## src/rtl/mu_sequencer_if.sv

```systemverilog
// Bus bundle between the microprogram sequencer and its environment:
// control-store port, dispatch-table write port, opcode, memory handshake and control fields.
interface mu_sequencer_if #(
    parameter int UADDR_W = 4,
    parameter int OP_W    = 6,
    parameter int TRANS_W = 3
);
    localparam int UW = 12 + TRANS_W;

    logic [UADDR_W-1:0] ucs_addr;
    logic [UW-1:0]      ucs_data;
    logic [OP_W-1:0]    opcode;
    logic               mem_ready;
    logic               disp_we;
    logic               disp_sel;
    logic [OP_W-1:0]    disp_idx;
    logic [UADDR_W-1:0] disp_data;
    logic               disp_vld;
    logic               PCWr;
    logic               PCWrCond;
    logic               IorD;
    logic               MemRd;
    logic               ALUSrcA;
    logic               RegWr;
    logic [TRANS_W-1:0] TransIn;
    logic [1:0]         ALUOp;
    logic [1:0]         ALUSrcB;
    logic [1:0]         Caddr;
    logic               stall;
    logic               illegal_op;

    modport master (
        output ucs_data, opcode, mem_ready, disp_we, disp_sel, disp_idx, disp_data, disp_vld,
        input  ucs_addr, PCWr, PCWrCond, IorD, MemRd, ALUSrcA, RegWr, TransIn, ALUOp,
               ALUSrcB, Caddr, stall, illegal_op
    );

    modport slave (
        input  ucs_data, opcode, mem_ready, disp_we, disp_sel, disp_idx, disp_data, disp_vld,
        output ucs_addr, PCWr, PCWrCond, IorD, MemRd, ALUSrcA, RegWr, TransIn, ALUOp,
               ALUSrcB, Caddr, stall, illegal_op
    );
endinterface

```

## src/rtl/mu_sequencer.sv

```systemverilog
// Microprogram sequencer: micro-PC, micro-IR, two loadable opcode dispatch tables,
// memory-wait stalling and illegal-opcode detection.
module mu_sequencer #(
    parameter int UADDR_W = 4,
    parameter int OP_W    = 6,
    parameter int TRANS_W = 3
) (
    input  logic          clk,
    input  logic          rst,
    mu_sequencer_if.slave bus
);
    localparam int UW      = 12 + TRANS_W;
    localparam int DEPTH   = 2 ** OP_W;
    localparam int B_PCWR  = UW - 1;
    localparam int B_PCWRC = UW - 2;
    localparam int B_IORD  = UW - 3;
    localparam int B_MEMRD = UW - 4;

    typedef enum logic [1:0] {
        NXT_SEQ   = 2'd0,
        NXT_DISP1 = 2'd1,
        NXT_DISP2 = 2'd2,
        NXT_FETCH = 2'd3
    } next_sel_e;

    typedef struct packed {
        logic               vld;
        logic [UADDR_W-1:0] addr;
    } entry_t;

    logic [UADDR_W-1:0] upc_q, upc_d;
    logic [UW-1:0]      uir_q, uir_d;
    logic               illegal_q, illegal_d;
    entry_t             tbl1_q [DEPTH];
    entry_t             tbl1_d [DEPTH];
    entry_t             tbl2_q [DEPTH];
    entry_t             tbl2_d [DEPTH];
    entry_t             hit1, hit2;
    next_sel_e          next_sel;
    logic               stall;

    assign stall    = uir_q[B_MEMRD] & ~bus.mem_ready;
    assign next_sel = next_sel_e'(bus.ucs_data[1:0]);
    assign hit1     = tbl1_q[bus.opcode];
    assign hit2     = tbl2_q[bus.opcode];

    always_comb begin
        upc_d     = upc_q;
        uir_d     = uir_q;
        illegal_d = 1'b0;
        tbl1_d    = tbl1_q;
        tbl2_d    = tbl2_q;
        if (!stall) begin
            uir_d = bus.ucs_data;
            unique case (next_sel)
                NXT_SEQ:   upc_d = upc_q + 1'b1;
                NXT_DISP1: begin
                    upc_d     = hit1.vld ? hit1.addr : '0;
                    illegal_d = ~hit1.vld;
                end
                NXT_DISP2: begin
                    upc_d     = hit2.vld ? hit2.addr : '0;
                    illegal_d = ~hit2.vld;
                end
                NXT_FETCH: upc_d = '0;
            endcase
        end
        // Table lookups above read the _q copies, so a same-edge write is seen only next time.
        if (bus.disp_we) begin
            if (bus.disp_sel) tbl2_d[bus.disp_idx] = '{vld: bus.disp_vld, addr: bus.disp_data};
            else              tbl1_d[bus.disp_idx] = '{vld: bus.disp_vld, addr: bus.disp_data};
        end
    end

    always_ff @(posedge clk or posedge rst) begin
        if (rst) begin
            upc_q     <= '0;
            uir_q     <= '0;
            illegal_q <= 1'b0;
            for (int unsigned i = 0; i < DEPTH; i++) begin
                tbl1_q[i] <= '0;
                tbl2_q[i] <= '0;
            end
        end else begin
            upc_q     <= upc_d;
            uir_q     <= uir_d;
            illegal_q <= illegal_d;
            tbl1_q    <= tbl1_d;
            tbl2_q    <= tbl2_d;
        end
    end

    // Write enables are squashed while waiting on memory; everything else holds from uir.
    assign bus.ucs_addr   = upc_q;
    assign bus.PCWr       = uir_q[B_PCWR] & ~stall;
    assign bus.PCWrCond   = uir_q[B_PCWRC] & ~stall;
    assign bus.IorD       = uir_q[B_IORD];
    assign bus.MemRd      = uir_q[B_MEMRD];
    assign bus.TransIn    = uir_q[8 +: TRANS_W];
    assign bus.ALUOp      = uir_q[7:6];
    assign bus.ALUSrcB    = uir_q[5:4];
    assign bus.ALUSrcA    = uir_q[3];
    assign bus.RegWr      = uir_q[2] & ~stall;
    assign bus.Caddr      = uir_q[1:0];
    assign bus.stall      = stall;
    assign bus.illegal_op = illegal_q;
endmodule

```

## src/flat_wrapper.sv

```systemverilog
// flat-port wrapper written by rule: the top's interface ports become plain ports
module mu_sequencer_flat 
#(
    parameter int UADDR_W = 4,
    parameter int OP_W    = 6,
    parameter int TRANS_W = 3
)
  (clk, rst, bus_ucs_data, bus_opcode, bus_mem_ready, bus_disp_we, bus_disp_sel, bus_disp_idx, bus_disp_data, bus_disp_vld, bus_ucs_addr, bus_PCWr, bus_PCWrCond, bus_IorD, bus_MemRd, bus_ALUSrcA, bus_RegWr, bus_TransIn, bus_ALUOp, bus_ALUSrcB, bus_Caddr, bus_stall, bus_illegal_op);
  mu_sequencer_if #(.UADDR_W(UADDR_W), .OP_W(OP_W), .TRANS_W(TRANS_W)) bus_i ();
  input  logic clk;
  input  logic rst;
  input wire logic [$bits(bus_i.ucs_data)-1:0] bus_ucs_data;
  input wire logic [$bits(bus_i.opcode)-1:0] bus_opcode;
  input wire logic [$bits(bus_i.mem_ready)-1:0] bus_mem_ready;
  input wire logic [$bits(bus_i.disp_we)-1:0] bus_disp_we;
  input wire logic [$bits(bus_i.disp_sel)-1:0] bus_disp_sel;
  input wire logic [$bits(bus_i.disp_idx)-1:0] bus_disp_idx;
  input wire logic [$bits(bus_i.disp_data)-1:0] bus_disp_data;
  input wire logic [$bits(bus_i.disp_vld)-1:0] bus_disp_vld;
  output wire logic [$bits(bus_i.ucs_addr)-1:0] bus_ucs_addr;
  output wire logic [$bits(bus_i.PCWr)-1:0] bus_PCWr;
  output wire logic [$bits(bus_i.PCWrCond)-1:0] bus_PCWrCond;
  output wire logic [$bits(bus_i.IorD)-1:0] bus_IorD;
  output wire logic [$bits(bus_i.MemRd)-1:0] bus_MemRd;
  output wire logic [$bits(bus_i.ALUSrcA)-1:0] bus_ALUSrcA;
  output wire logic [$bits(bus_i.RegWr)-1:0] bus_RegWr;
  output wire logic [$bits(bus_i.TransIn)-1:0] bus_TransIn;
  output wire logic [$bits(bus_i.ALUOp)-1:0] bus_ALUOp;
  output wire logic [$bits(bus_i.ALUSrcB)-1:0] bus_ALUSrcB;
  output wire logic [$bits(bus_i.Caddr)-1:0] bus_Caddr;
  output wire logic [$bits(bus_i.stall)-1:0] bus_stall;
  output wire logic [$bits(bus_i.illegal_op)-1:0] bus_illegal_op;
  assign bus_i.ucs_data = bus_ucs_data;
  assign bus_i.opcode = bus_opcode;
  assign bus_i.mem_ready = bus_mem_ready;
  assign bus_i.disp_we = bus_disp_we;
  assign bus_i.disp_sel = bus_disp_sel;
  assign bus_i.disp_idx = bus_disp_idx;
  assign bus_i.disp_data = bus_disp_data;
  assign bus_i.disp_vld = bus_disp_vld;
  assign bus_ucs_addr = bus_i.ucs_addr;
  assign bus_PCWr = bus_i.PCWr;
  assign bus_PCWrCond = bus_i.PCWrCond;
  assign bus_IorD = bus_i.IorD;
  assign bus_MemRd = bus_i.MemRd;
  assign bus_ALUSrcA = bus_i.ALUSrcA;
  assign bus_RegWr = bus_i.RegWr;
  assign bus_TransIn = bus_i.TransIn;
  assign bus_ALUOp = bus_i.ALUOp;
  assign bus_ALUSrcB = bus_i.ALUSrcB;
  assign bus_Caddr = bus_i.Caddr;
  assign bus_stall = bus_i.stall;
  assign bus_illegal_op = bus_i.illegal_op;
  mu_sequencer #(.UADDR_W(UADDR_W), .OP_W(OP_W), .TRANS_W(TRANS_W)) u_core (.clk(clk), .rst(rst), .bus(bus_i));
endmodule
```

## config.mk

```make
export PLATFORM = ihp-sg13g2
export DESIGN_NAME = mu_sequencer_flat
export DESIGN_NICKNAME = d
export VERILOG_FILES = /design/src/rtl/mu_sequencer_if.sv /design/src/rtl/mu_sequencer.sv /design/src/flat_wrapper.sv
export SDC_FILE = /design/constraint.sdc
export NUM_CORES = 1
export LEC_CHECK = 0
export BUFFER_PORTS_ARGS = -buffer_cell sg13g2_buf_2
export CAP_MARGIN = 0
export CORE_UTILIZATION = 35
export CTS_CLUSTER_SIZE = 6
export DETAILED_ROUTE_END_ITERATION = 8
export MAX_ROUTING_LAYER = Metal4
export PLACE_DENSITY = 0.48
export SLEW_MARGIN = 5
export SYNTH_ARGS = -nofsm -noshare
export SYNTH_HDL_FRONTEND = slang
export SYNTH_SLANG_ARGS = --single-unit
```

## constraint.sdc

```tcl
create_clock -name clk -period 19.8 [get_ports clk]
set_clock_uncertainty 0.05 [all_clocks]
set_input_delay 0 -clock clk [delete_from_list [all_inputs] [get_ports clk]]
set_output_delay 0 -clock clk [all_outputs]
set_load 0.05 [all_outputs]
```

==> results of run 1 <==
==> cells by family (layout without fill, tap and decap cells) <==
logic type,after synthesis,count (layout),share of synthesized area
AO/OA/AOI/OAI,66,66,0.0126
XOR/XNOR,3,3,0.000763
buffers and inverters,220,512,0.0453
flip-flops,660,660,0.567
multiplexers,841,841,0.327
other,0,1,0
AND/OR/NAND/NOR,289,289,0.0483
==> per-layer routing <==
metal | part of all wire | routed length (um) | GRT usage
Metal2 | 0.49 | 60400 | 0.182
Metal3 | 0.49 | 60200 | 0.147
Metal4 | 0.013 | 1550 | 0.00149
Metal5 | 0 | 0 | -
==> flip-flops by register name, summed over array words and instances, names as in the netlist <==
name,cells
u_core.bus.illegal_op,1
u_core.uir_q,15
u_core.bus.ucs_addr,4
u_core.tbl1_q,320
u_core.tbl2_q,320
==> cell usage after synthesis, types with 2 or more instances <==
library cell	n
a21oi_1	10
a221oi_1	6
a22oi_1	48
and2_1	12
and3_1	2
and4_1	2
buf_1	100
buf_16	7
buf_2	44
buf_4	36
buf_8	24
dfrbpq_1	660
inv_1	7
inv_2	2
mux2_1	672
mux4_1	169
nand2_1	39
nand2_2	2
nand2b_1	24
nand3_1	18
nand3b_1	4
nor2_1	34
nor2_2	89
nor2b_1	13
nor2b_2	4
nor3_1	7
nor3_2	2
nor4_1	7
o21ai_1	2
or2_1	26
or4_1	2
xnor2_1	2
==> worst max-delay path, cell delays in order <==
cell and delay (ps):
buf_2 110, buf_1 270, buf_1 320, buf_1 330, buf_1 350, buf_1 260
mux4_1 160, nor4_1 50, or4_1 280, or4_1 230, a22oi_1 100, a221oi_1 70
a22oi_1 90
==> power by group through the flow <==
| stage | registers (mW) | logic [mW] | clock network, mW |
|---|---|---|---|
| 4_1_cts | 1.99 | 0.236 | 1.39 |
| 5_1_grt | 2.00 | 0.252 | 1.45 |
| 6_report | 1.99 | 0.233 | 1.39 |
| 3_5_place_dp | 2.00 | 0.232 | 0 |
| 2_1_floorplan | 2.06 | 0.176 | 0 |
| 3_3_place_gp | 2.00 | 0.230 | 0 |
==> per-stage QoR <==
stage,util,hold slack [ps],std cells,power (mW),area [um2]
global route,0.392,64.8,2372,3.69,63400
CTS,0.392,20.1,2371,3.62,63400
floorplan,-,46.8,2079,2.23,57100
detailed placement,0.354,119,2220,2.23,57200
global placement,0.354,113,2220,2.23,57200
finish,0.392,97.4,2372,3.62,63400
==> what timing repair did <==
item,in CTS,in global routing
hold buffers,22,0
setup buffers,0,0
endpoints found under the hold margin,68,0
==> area by class of cell <==
| cell class | instances | area, um2 | share of cell area |
|---|---|---|---|
| Timing Repair Buffer | 374 | 3020 | 0.0476 |
| Multi-Input combinational cell | 1199 | 22100 | 0.349 |
| Inverter | 9 | 52.6 | 0.000830 |
| Clock buffer | 129 | 5850 | 0.0923 |
| Antenna cell | 1 | 5.44 | 0.0000858 |
| Sequential cell | 660 | 32300 | 0.510 |
==> how the worst max path moves through the flow <==
stage                                               endpoint
after floorplan              u_core.bus.illegal_op$_DFF_PP0_
after global placement    u_core.bus.ucs_addr[1]$_DFFE_PP0N_
after detailed placement  u_core.bus.ucs_addr[3]$_DFFE_PP0N_
after CTS                 u_core.bus.ucs_addr[1]$_DFFE_PP0N_
after global routing      u_core.bus.ucs_addr[0]$_DFFE_PP0N_
final                     u_core.bus.ucs_addr[3]$_DFFE_PP0N_
==> impl_metrics.yaml, run 1 <==
outcome:
  outcome: "finished with violations"
  violations: "max-fanout violations"
logic_synthesis:
  synth_top_cell_area_share: 0.567
  ys.flop_type: "dfrbpq_1"
  synth_nets: 2116
  yosysWarnings: 1
  synth_largest_area_cell: "dfrbpq_1"
  ys_seq_area_frac: 0.567
  synth.cell_area_mm2: 0.0571
  syn_area_per_cell_um2: 27.4
  ys_types: 35
  synth-seq-cells: 660
  synthCells: 2079
  synth_area_leaders: "dfrbpq_1, mux2_1, mux4_1, nor2_2, buf_1"
clock_tree:
  path_clk_slew_ps: 20
  clockBufferDepth: 3
  clk_latency_ps: 360
  cts_root_buffer: "buf_16"
  clkSinkCount: 660
  tritoncts: "done"
  cts_inserted_buffers: 127
  post_cts_resized: 0
  cts.htree.levels: 4
floorplan:
  core-area_mm2: 0.162
  tap_cells: 0
  dieArea_mm2: 0.193
  die_x_um: 439
  die_h_um: 439
  io_pins: 58
  initial_utilization: 0.353
  rows: 106
worst_hold_path:
  hp-start: "bus_mem_ready"
  holdPathEnd: "u_core.bus.ucs_addr[2]$_DFFE_PP0N_"
  whs_path_depth: 5
  hold_path.class: "input port to register"
sta:
  fmax_mhz: 404
  relSlewSlack: 0.598
  fanout_violations: 1
  drv_slew: 0
  setup_viol: 0
  hold_violations: 0
  period_share: 0.125
  rsz0062_at_grt: "no"
  setup_tns_ps: 0
  min_period_ps: 2480
  fin_ws_ps: 17320
  tightest_slew_ps: 1010
placed_design:
  port_buffers: 57
  dpl.hpwl_um: 90500
  pre_cts_slack_ps: 16890
  gp_congestion: 0.574
pwr:
  p_seq_frac: 0.550
  power.share.clock: 0.385
  p_sw_mw: 0.591
  p_per_area_mw_per_mm2: 57.0
  combPwrFrac: 0.064
  power.internal_mw: 3.02
  ir_worst_vdd_uv: 586
  p_leak_nw: 6620
  switching_share: 0.163
worst_setup_path:
  worstPathArrival_ps: 2660
  start_kind: "input port"
  r2r-start: "u_core.tbl2_q[44]$_DFFE_PP0P_"
  crit_required_ps: 19980
  crit_type: "input port to register"
  crit_fanout: 8
  crit_path_end_kind: "register"
  rr_endpoint: "u_core.bus.ucs_addr[1]$_DFFE_PP0N_"
  reg2reg_depth: 7
  worstSetupStartpoint: "bus_opcode[0]"
  r2r_slack_ps: 18310
routing:
  initialDrtViolationCount: 797
  drcViolationCount: 0
  wl_per_cell_um: 51.5
  vias: 18000
  ant_nets: 0
  wl_um: 122000
  vias_per_cell: 7.57
  first_pass_iters: 5
final_layout:
  nFillCells: 9254
  nets: 2408
  drive_gt1_frac: 0.121
  final_cell_mix: "mux2_1, dfrbpq_1, buf_1"
  layout_commonest_cell: "mux2_1"
  areaGrowthSynthToFinish_pct: 11.1
job:
  maxCapViolations: 0
global_route:
  grt_max_degree: 17
  grt_antenna_before_repair: 1
  grt_pass1_wl_um: 176000
  grtUsageTotal: 0.113
  grt_pass1_vias: 20600
  grt_overflow_total: 0
(Power assumes the default switching activity.)
==> inputs of run 2 (changes only) <==
- clock period: 19.8 -> 2.5 ns (I/O delays scaled with it)
==> run 2 against run 1 <==
The run still ends with max-fanout violations unresolved. Sequential power increased to 7.9 times the previous value. Non-clock buffer count increased by 44. Count of clock-buffer cells in the layout unchanged. Routed wire length increased by 0.79%. Setup slack got worse by 17000 ps. Largest cell class unchanged. Combinational power increased to 8.0 times the previous value.
==> impl_metrics.yaml, run 2 (synthesis gave the netlist of run 1 again) <==
outcome:
  outcome: "finished with violations"
  violations: "max-fanout violations"
final_layout:
  num_antenna_cells: 0
  final_cell_mix: "mux2_1, dfrbpq_1, buf_1"
  layout_commonest_cell: "mux2_1"
  nets: 2452
  final_core_utilization: 0.396
  reg_top3: "u_core.tbl1_q: 320 flops, u_core.tbl2_q: 320 flops, u_core.uir_q: 15 flops"
  fin_cells: 2415
  drive_gt1_frac: 0.136
  areaGrowthSynthToFinish_pct: 12.0
clock_tree:
  clk_latency_ps: 360
  clockBufferDepth: 3
  clkSinkCount: 660
  cts_root_buffer: "buf_16"
  cts_setup_buffers: 0
  tritoncts: "done"
  cts.htree.levels: 4
  path_clk_slew_ps: 20
  cts_inserted_buffers: 127
routing:
  vias_per_cell: 7.54
  drcViolationCount: 0
  wl_um: 123000
  wl_per_cell_um: 51.0
  wl_metal4_um: 1350
  metal2Wirelength_um: 60300
  vias: 18200
  first_pass_iters: 4
  initialDrtViolationCount: 831
  ant_nets: 0
  metal3_length_um: 61500
worst_setup_path:
  cpMostUsedCell: "a22oi_1"
  cpLargestDelayFamily: "buffers and inverters"
  crit_required_ps: 2670
  crit_type: "input port to register"
  crit_path_cell_trace: "buf_2, buf_8, buf_8, buf_2, buf_1, mux4_1, a22oi_1, nand2_1, a22oi_1, nand2_1, a22oi_1, a22oi_1"
  rr_endpoint: "u_core.bus.ucs_addr[2]$_DFFE_PP0N_"
  worstSetupStartpoint: "bus_opcode[2]"
  crit_fanout: 8
  cp_slowest_cell: "buf_1"
  path_depth: 12
  endpoint: "u_core.bus.ucs_addr[2]$_DFFE_PP0N_"
  cp_num_buf_inv: 5
  r2r_slack_ps: 950
  r2r-start: "u_core.tbl1_q[92]$_DFFE_PP0P_"
  worstPathArrival_ps: 1900
  crit_path_end_kind: "register"
  crit_path_max_incr_delay_ps: 250
  reg2reg_depth: 7
  start_kind: "input port"
pwr:
  finalPower_mw: 28.6
  p_per_area_mw_per_mm2: 447
  p_leak_nw: 6580
  ir_worst_vdd_uv: 6260
floorplan:
  initial_utilization: 0.353
  io_pins: 58
  dieArea_mm2: 0.193
  rows: 106
  core-area_mm2: 0.162
  die_h_um: 439
  tap_cells: 0
  die_x_um: 439
worst_hold_path:
  hold_path.class: "input port to register"
global_route:
  grt_overflow_total: 0
  grt_pass1_wl_um: 178000
  grtUsageTotal: 0.114
  grt_pass1_vias: 20700
  grt_antenna_before_repair: 0
  grt_max_degree: 17
job:
  maxCapViolations: 0
placed_design:
  post-place-cells: 2263
  gp_congestion: 0.566
  port_buffers: 57
  dpl.hpwl_um: 92100
sta:
  drv_slew: 0
  setup_viol: 0
  tightest_slew_ps: 526
  fmax_mhz: 580
  rsz0062_at_grt: "no"
  hold_violations: 0
  relSlewSlack: 0.790
  setup_tns_ps: 0
  min_period_ps: 1720
  fanout_violations: 1
  period_share: 0.689
## run 2: changes by cell type in the layout (fill, tap and decap cells not counted), sizes merged
cell,change
dlygate4sd3,+1
buf,+43
antennanp,-1
## run 2: power by group
group / switching, mW / total [mW] / internal [mW]
Sequential: 0.304 / 15.8 / 15.5
Combinational: 0.871 / 1.87 / 1.00
Clock: 3.50 / 11.0 / 7.47
## run 2: metrics by stage
stage	hold WS (ps)	worst slack, ps	area [um2]
after floorplan	46.8	806	57100
after global placement	112	280	57700
after detailed placement	113	316	57700
after CTS	15.8	734	63900
after global routing	39.2	613	63900
final	97.1	776	63900
## run 2: repair_timing
action | 4_1_cts | 5_1_grt
gates resized for setup | 0 | 0
hold buffers | 23 | 0
hold endpoints to repair | 59 | 0
## run 2: layout make-up
cell class,count,area (um2)
timing repair buffer,418,3540
fill,9305,97600
inverter,9,65.3
sequential,660,32300
clock buffer,129,5850
multi-input combinational,1199,22100
## run 2: worst min path at each step
stage                          start                           end  slack [ps]  depth (start not counted)
finish                 bus_mem_ready  u_core.uir_q[11]$_DFFE_PP0N_         100                          4
global route        bus_ucs_data[11]  u_core.uir_q[11]$_DFFE_PP0N_          40                          3
detailed placement  bus_ucs_data[11]  u_core.uir_q[11]$_DFFE_PP0N_         110                          2
floorplan           bus_ucs_data[11]  u_core.uir_q[11]$_DFFE_PP0N_          50                          1
CTS                    bus_mem_ready  u_core.uir_q[11]$_DFFE_PP0N_          20                          4
global placement    bus_ucs_data[11]  u_core.uir_q[11]$_DFFE_PP0N_         110                          2
## run 2: worst reg2reg max path: stages (launching register included)
cell and delay (ps):
dfrbpq_1 180, mux4_1 220, a22oi_1 210, nand2_1 100, a22oi_1 250, nand2_1 210
a22oi_1 140, a22oi_1 60
## run 2: metal layers
layer,up-vias,part of all wire,global-route usage
Metal1,9033,-,-
Metal2,8997,0.49,0.182
Metal3,175,0.50,0.150
Metal4,0,0.011,0.000476
Metal5,-,0,-
==> inputs of run 3 (changes only) <==
- clock period: 2.5 -> 1.66 ns (I/O delays scaled with it)
==> run 3 against run 2 <==
Via count rose by 1.8%. Count of clock-buffer cells in the layout did not move. Combinational power is 58% higher. Sequential share of layout area is 1.2 points lower. Largest cell class unchanged. Register-to-register slack got worse by 830 ps. The flow still finishes with violations (max-fanout violations). Critical path type is now register to register. Non-clock buffer count grew 109. Global-route usage grew 0.30 points. Sequential power up 50%.
==> impl_metrics.yaml, run 3 (synthesis gave the netlist of run 1 again) <==
global_route:
  grt_pass1_vias: 21000
  grt_pass1_wl_um: 182000
  grt_overflow_total: 0
  grt_max_degree: 17
  grtUsageTotal: 0.117
  grt_antenna_before_repair: 0
floorplan:
  initial_utilization: 0.353
  tap_cells: 0
  io_pins: 58
  rows: 106
  die_x_um: 439
  core-area_mm2: 0.162
  dieArea_mm2: 0.193
  die_h_um: 439
routing:
  wl_per_cell_um: 50.2
  initialDrtViolationCount: 735
  metal2Wirelength_um: 63800
  vias: 18500
  first_pass_iters: 4
  wl_um: 127000
  vias_per_cell: 7.34
  drcViolationCount: 0
  metal3_length_um: 61700
  ant_nets: 0
  wl_metal4_um: 1210
final_layout:
  final_cell_mix: "mux2_1, dfrbpq_1, buf_1"
  design_area_mm2: 0.0655
  nets: 2561
  fin_cells: 2524
  final-seq-area_mm2: 0.0323
  num_antenna_cells: 0
  multi_input_area_mm2: 0.0221
  areaGrowthSynthToFinish_pct: 14.8
  drive_gt1_frac: 0.167
  reg_top3: "u_core.tbl1_q: 320 flops, u_core.tbl2_q: 320 flops, u_core.uir_q: 15 flops"
  nFillCells: 9189
  layout_commonest_cell: "mux2_1"
sta:
  rsz0062_at_grt: "no"
  setup_viol: 0
  fanout_violations: 1
  tightest_slew_ps: 579
  fmax_mhz: 649
  period_share: 0.928
  min_period_ps: 1540
  hold_violations: 0
  relSlewSlack: 0.769
  fin_ws_ps: 120
  drv_slew: 0
worst_setup_path:
  crit_type: "register to register"
  r2r_slack_ps: 120
  r2r-start: "u_core.tbl1_q[234]$_DFFE_PP0P_"
  endpoint: "u_core.bus.ucs_addr[2]$_DFFE_PP0N_"
  reg2reg_depth: 9
  crit_fanout: 2
  worstPathArrival_ps: 1710
  crit_path_max_incr_delay_ps: 240
  crit_required_ps: 1830
  cp_slowest_cell: "or4_1"
  rr_endpoint: "u_core.bus.ucs_addr[2]$_DFFE_PP0N_"
  worstSetupStartpoint: "u_core.tbl1_q[234]$_DFFE_PP0P_"
  crit_path_cell_trace: "mux4_1, nor4_1, buf_2, or4_1, or4_1, nand2_2, buf_4, a22oi_1, a22oi_1"
  start_kind: "register"
  crit_path_end_kind: "register"
pwr:
  p_seq_frac: 0.549
  power.share.clock: 0.383
  ir_worst_vdd_uv: 9260
  p_leak_nw: 6520
  switching_share: 0.164
  p_per_area_mw_per_mm2: 660
  combPwrFrac: 0.069
  power.internal_mw: 36.1
  p_sw_mw: 7.10
clock_tree:
  cts_root_buffer: "buf_16"
  clkSinkCount: 660
  cts.htree.levels: 4
  post_cts_resized: 0
  clockBufferDepth: 3
  cts_setup_buffers: 0
  clk_latency_ps: 360
  path_clk_slew_ps: 20
  cts_inserted_buffers: 127
  tritoncts: "done"
placed_design:
  post-place-cells: 2375
  port_buffers: 57
  gp_congestion: 0.561
  dpl-instance-area_mm2: 0.0593
  dpl.hpwl_um: 94800
  pre_cts_slack_ps: -114
outcome:
  violations: "max-fanout violations"
  outcome: "finished with violations"
worst_hold_path:
  hold_path.class: "input port to register"
job:
  maxCapViolations: 0
## run 3: critical path, delay by kind of cell, from the launching register on
family                 cells  cell delay [ps]
DFF                        1              190
and+or+nand+nor            4              590
buffers and inverters      2              200
AOI/OAI and AO/OA          2              160
muxes                      1              200
## run 3: layout make-up
class                   instances  area share
inverters                       9     0.00125
repair buffers                527      0.0775
flip-flops and latches        660       0.494
multi-input cells            1199       0.338
clock buffers                 129      0.0893
## run 3: worst min path at each step
stage,endpoint,start,depth (start not counted),slack [ps]
4_1_cts,u_core.uir_q[11]$_DFFE_PP0N_,bus_ucs_data[11],3,30
3_5_place_dp,u_core.uir_q[11]$_DFFE_PP0N_,bus_ucs_data[11],2,110
3_3_place_gp,u_core.uir_q[11]$_DFFE_PP0N_,bus_ucs_data[11],2,110
5_1_grt,u_core.uir_q[11]$_DFFE_PP0N_,bus_ucs_data[11],3,50
2_1_floorplan,u_core.uir_q[11]$_DFFE_PP0N_,bus_ucs_data[11],1,50
6_report,u_core.uir_q[11]$_DFFE_PP0N_,bus_ucs_data[11],3,130
## run 3: repair_timing
item,4_1_cts,5_1_grt
endpoints found under the hold margin,37,0
hold buffers,20,0
endpoints found under the setup margin,0,0
## run 3: metal layers
metal / vias up / GRT usage / part of all wire
Metal4: 0 / 0 / 0.0096
Metal5: - / - / 0
Metal3: 157 / 0.151 / 0.49
Metal1: 9229 / - / -
Metal2: 9150 / 0.192 / 0.50
## run 3: power by group through the flow
stage | Combinational, mW | Clock, mW | Sequential, mW
floorplan | 2.10 | 0 | 23.7
global placement | 2.93 | 0 | 23.9
detailed placement | 2.95 | 0 | 23.9
CTS | 3.00 | 16.6 | 23.7
global route | 3.19 | 17.3 | 23.8
finish | 2.96 | 16.5 | 23.7
## run 3: per-stage QoR
stage	power (mW)	utilization	TNS [ps]	hold slack, ps
after floorplan	25.8	-	0	46.8
after detailed placement	26.8	0.367	-471	114
final	43.2	0.405	0	125
after CTS	43.4	0.405	0	27.9
after global placement	26.8	0.367	-456	113
after global routing	44.3	0.405	0	46.8
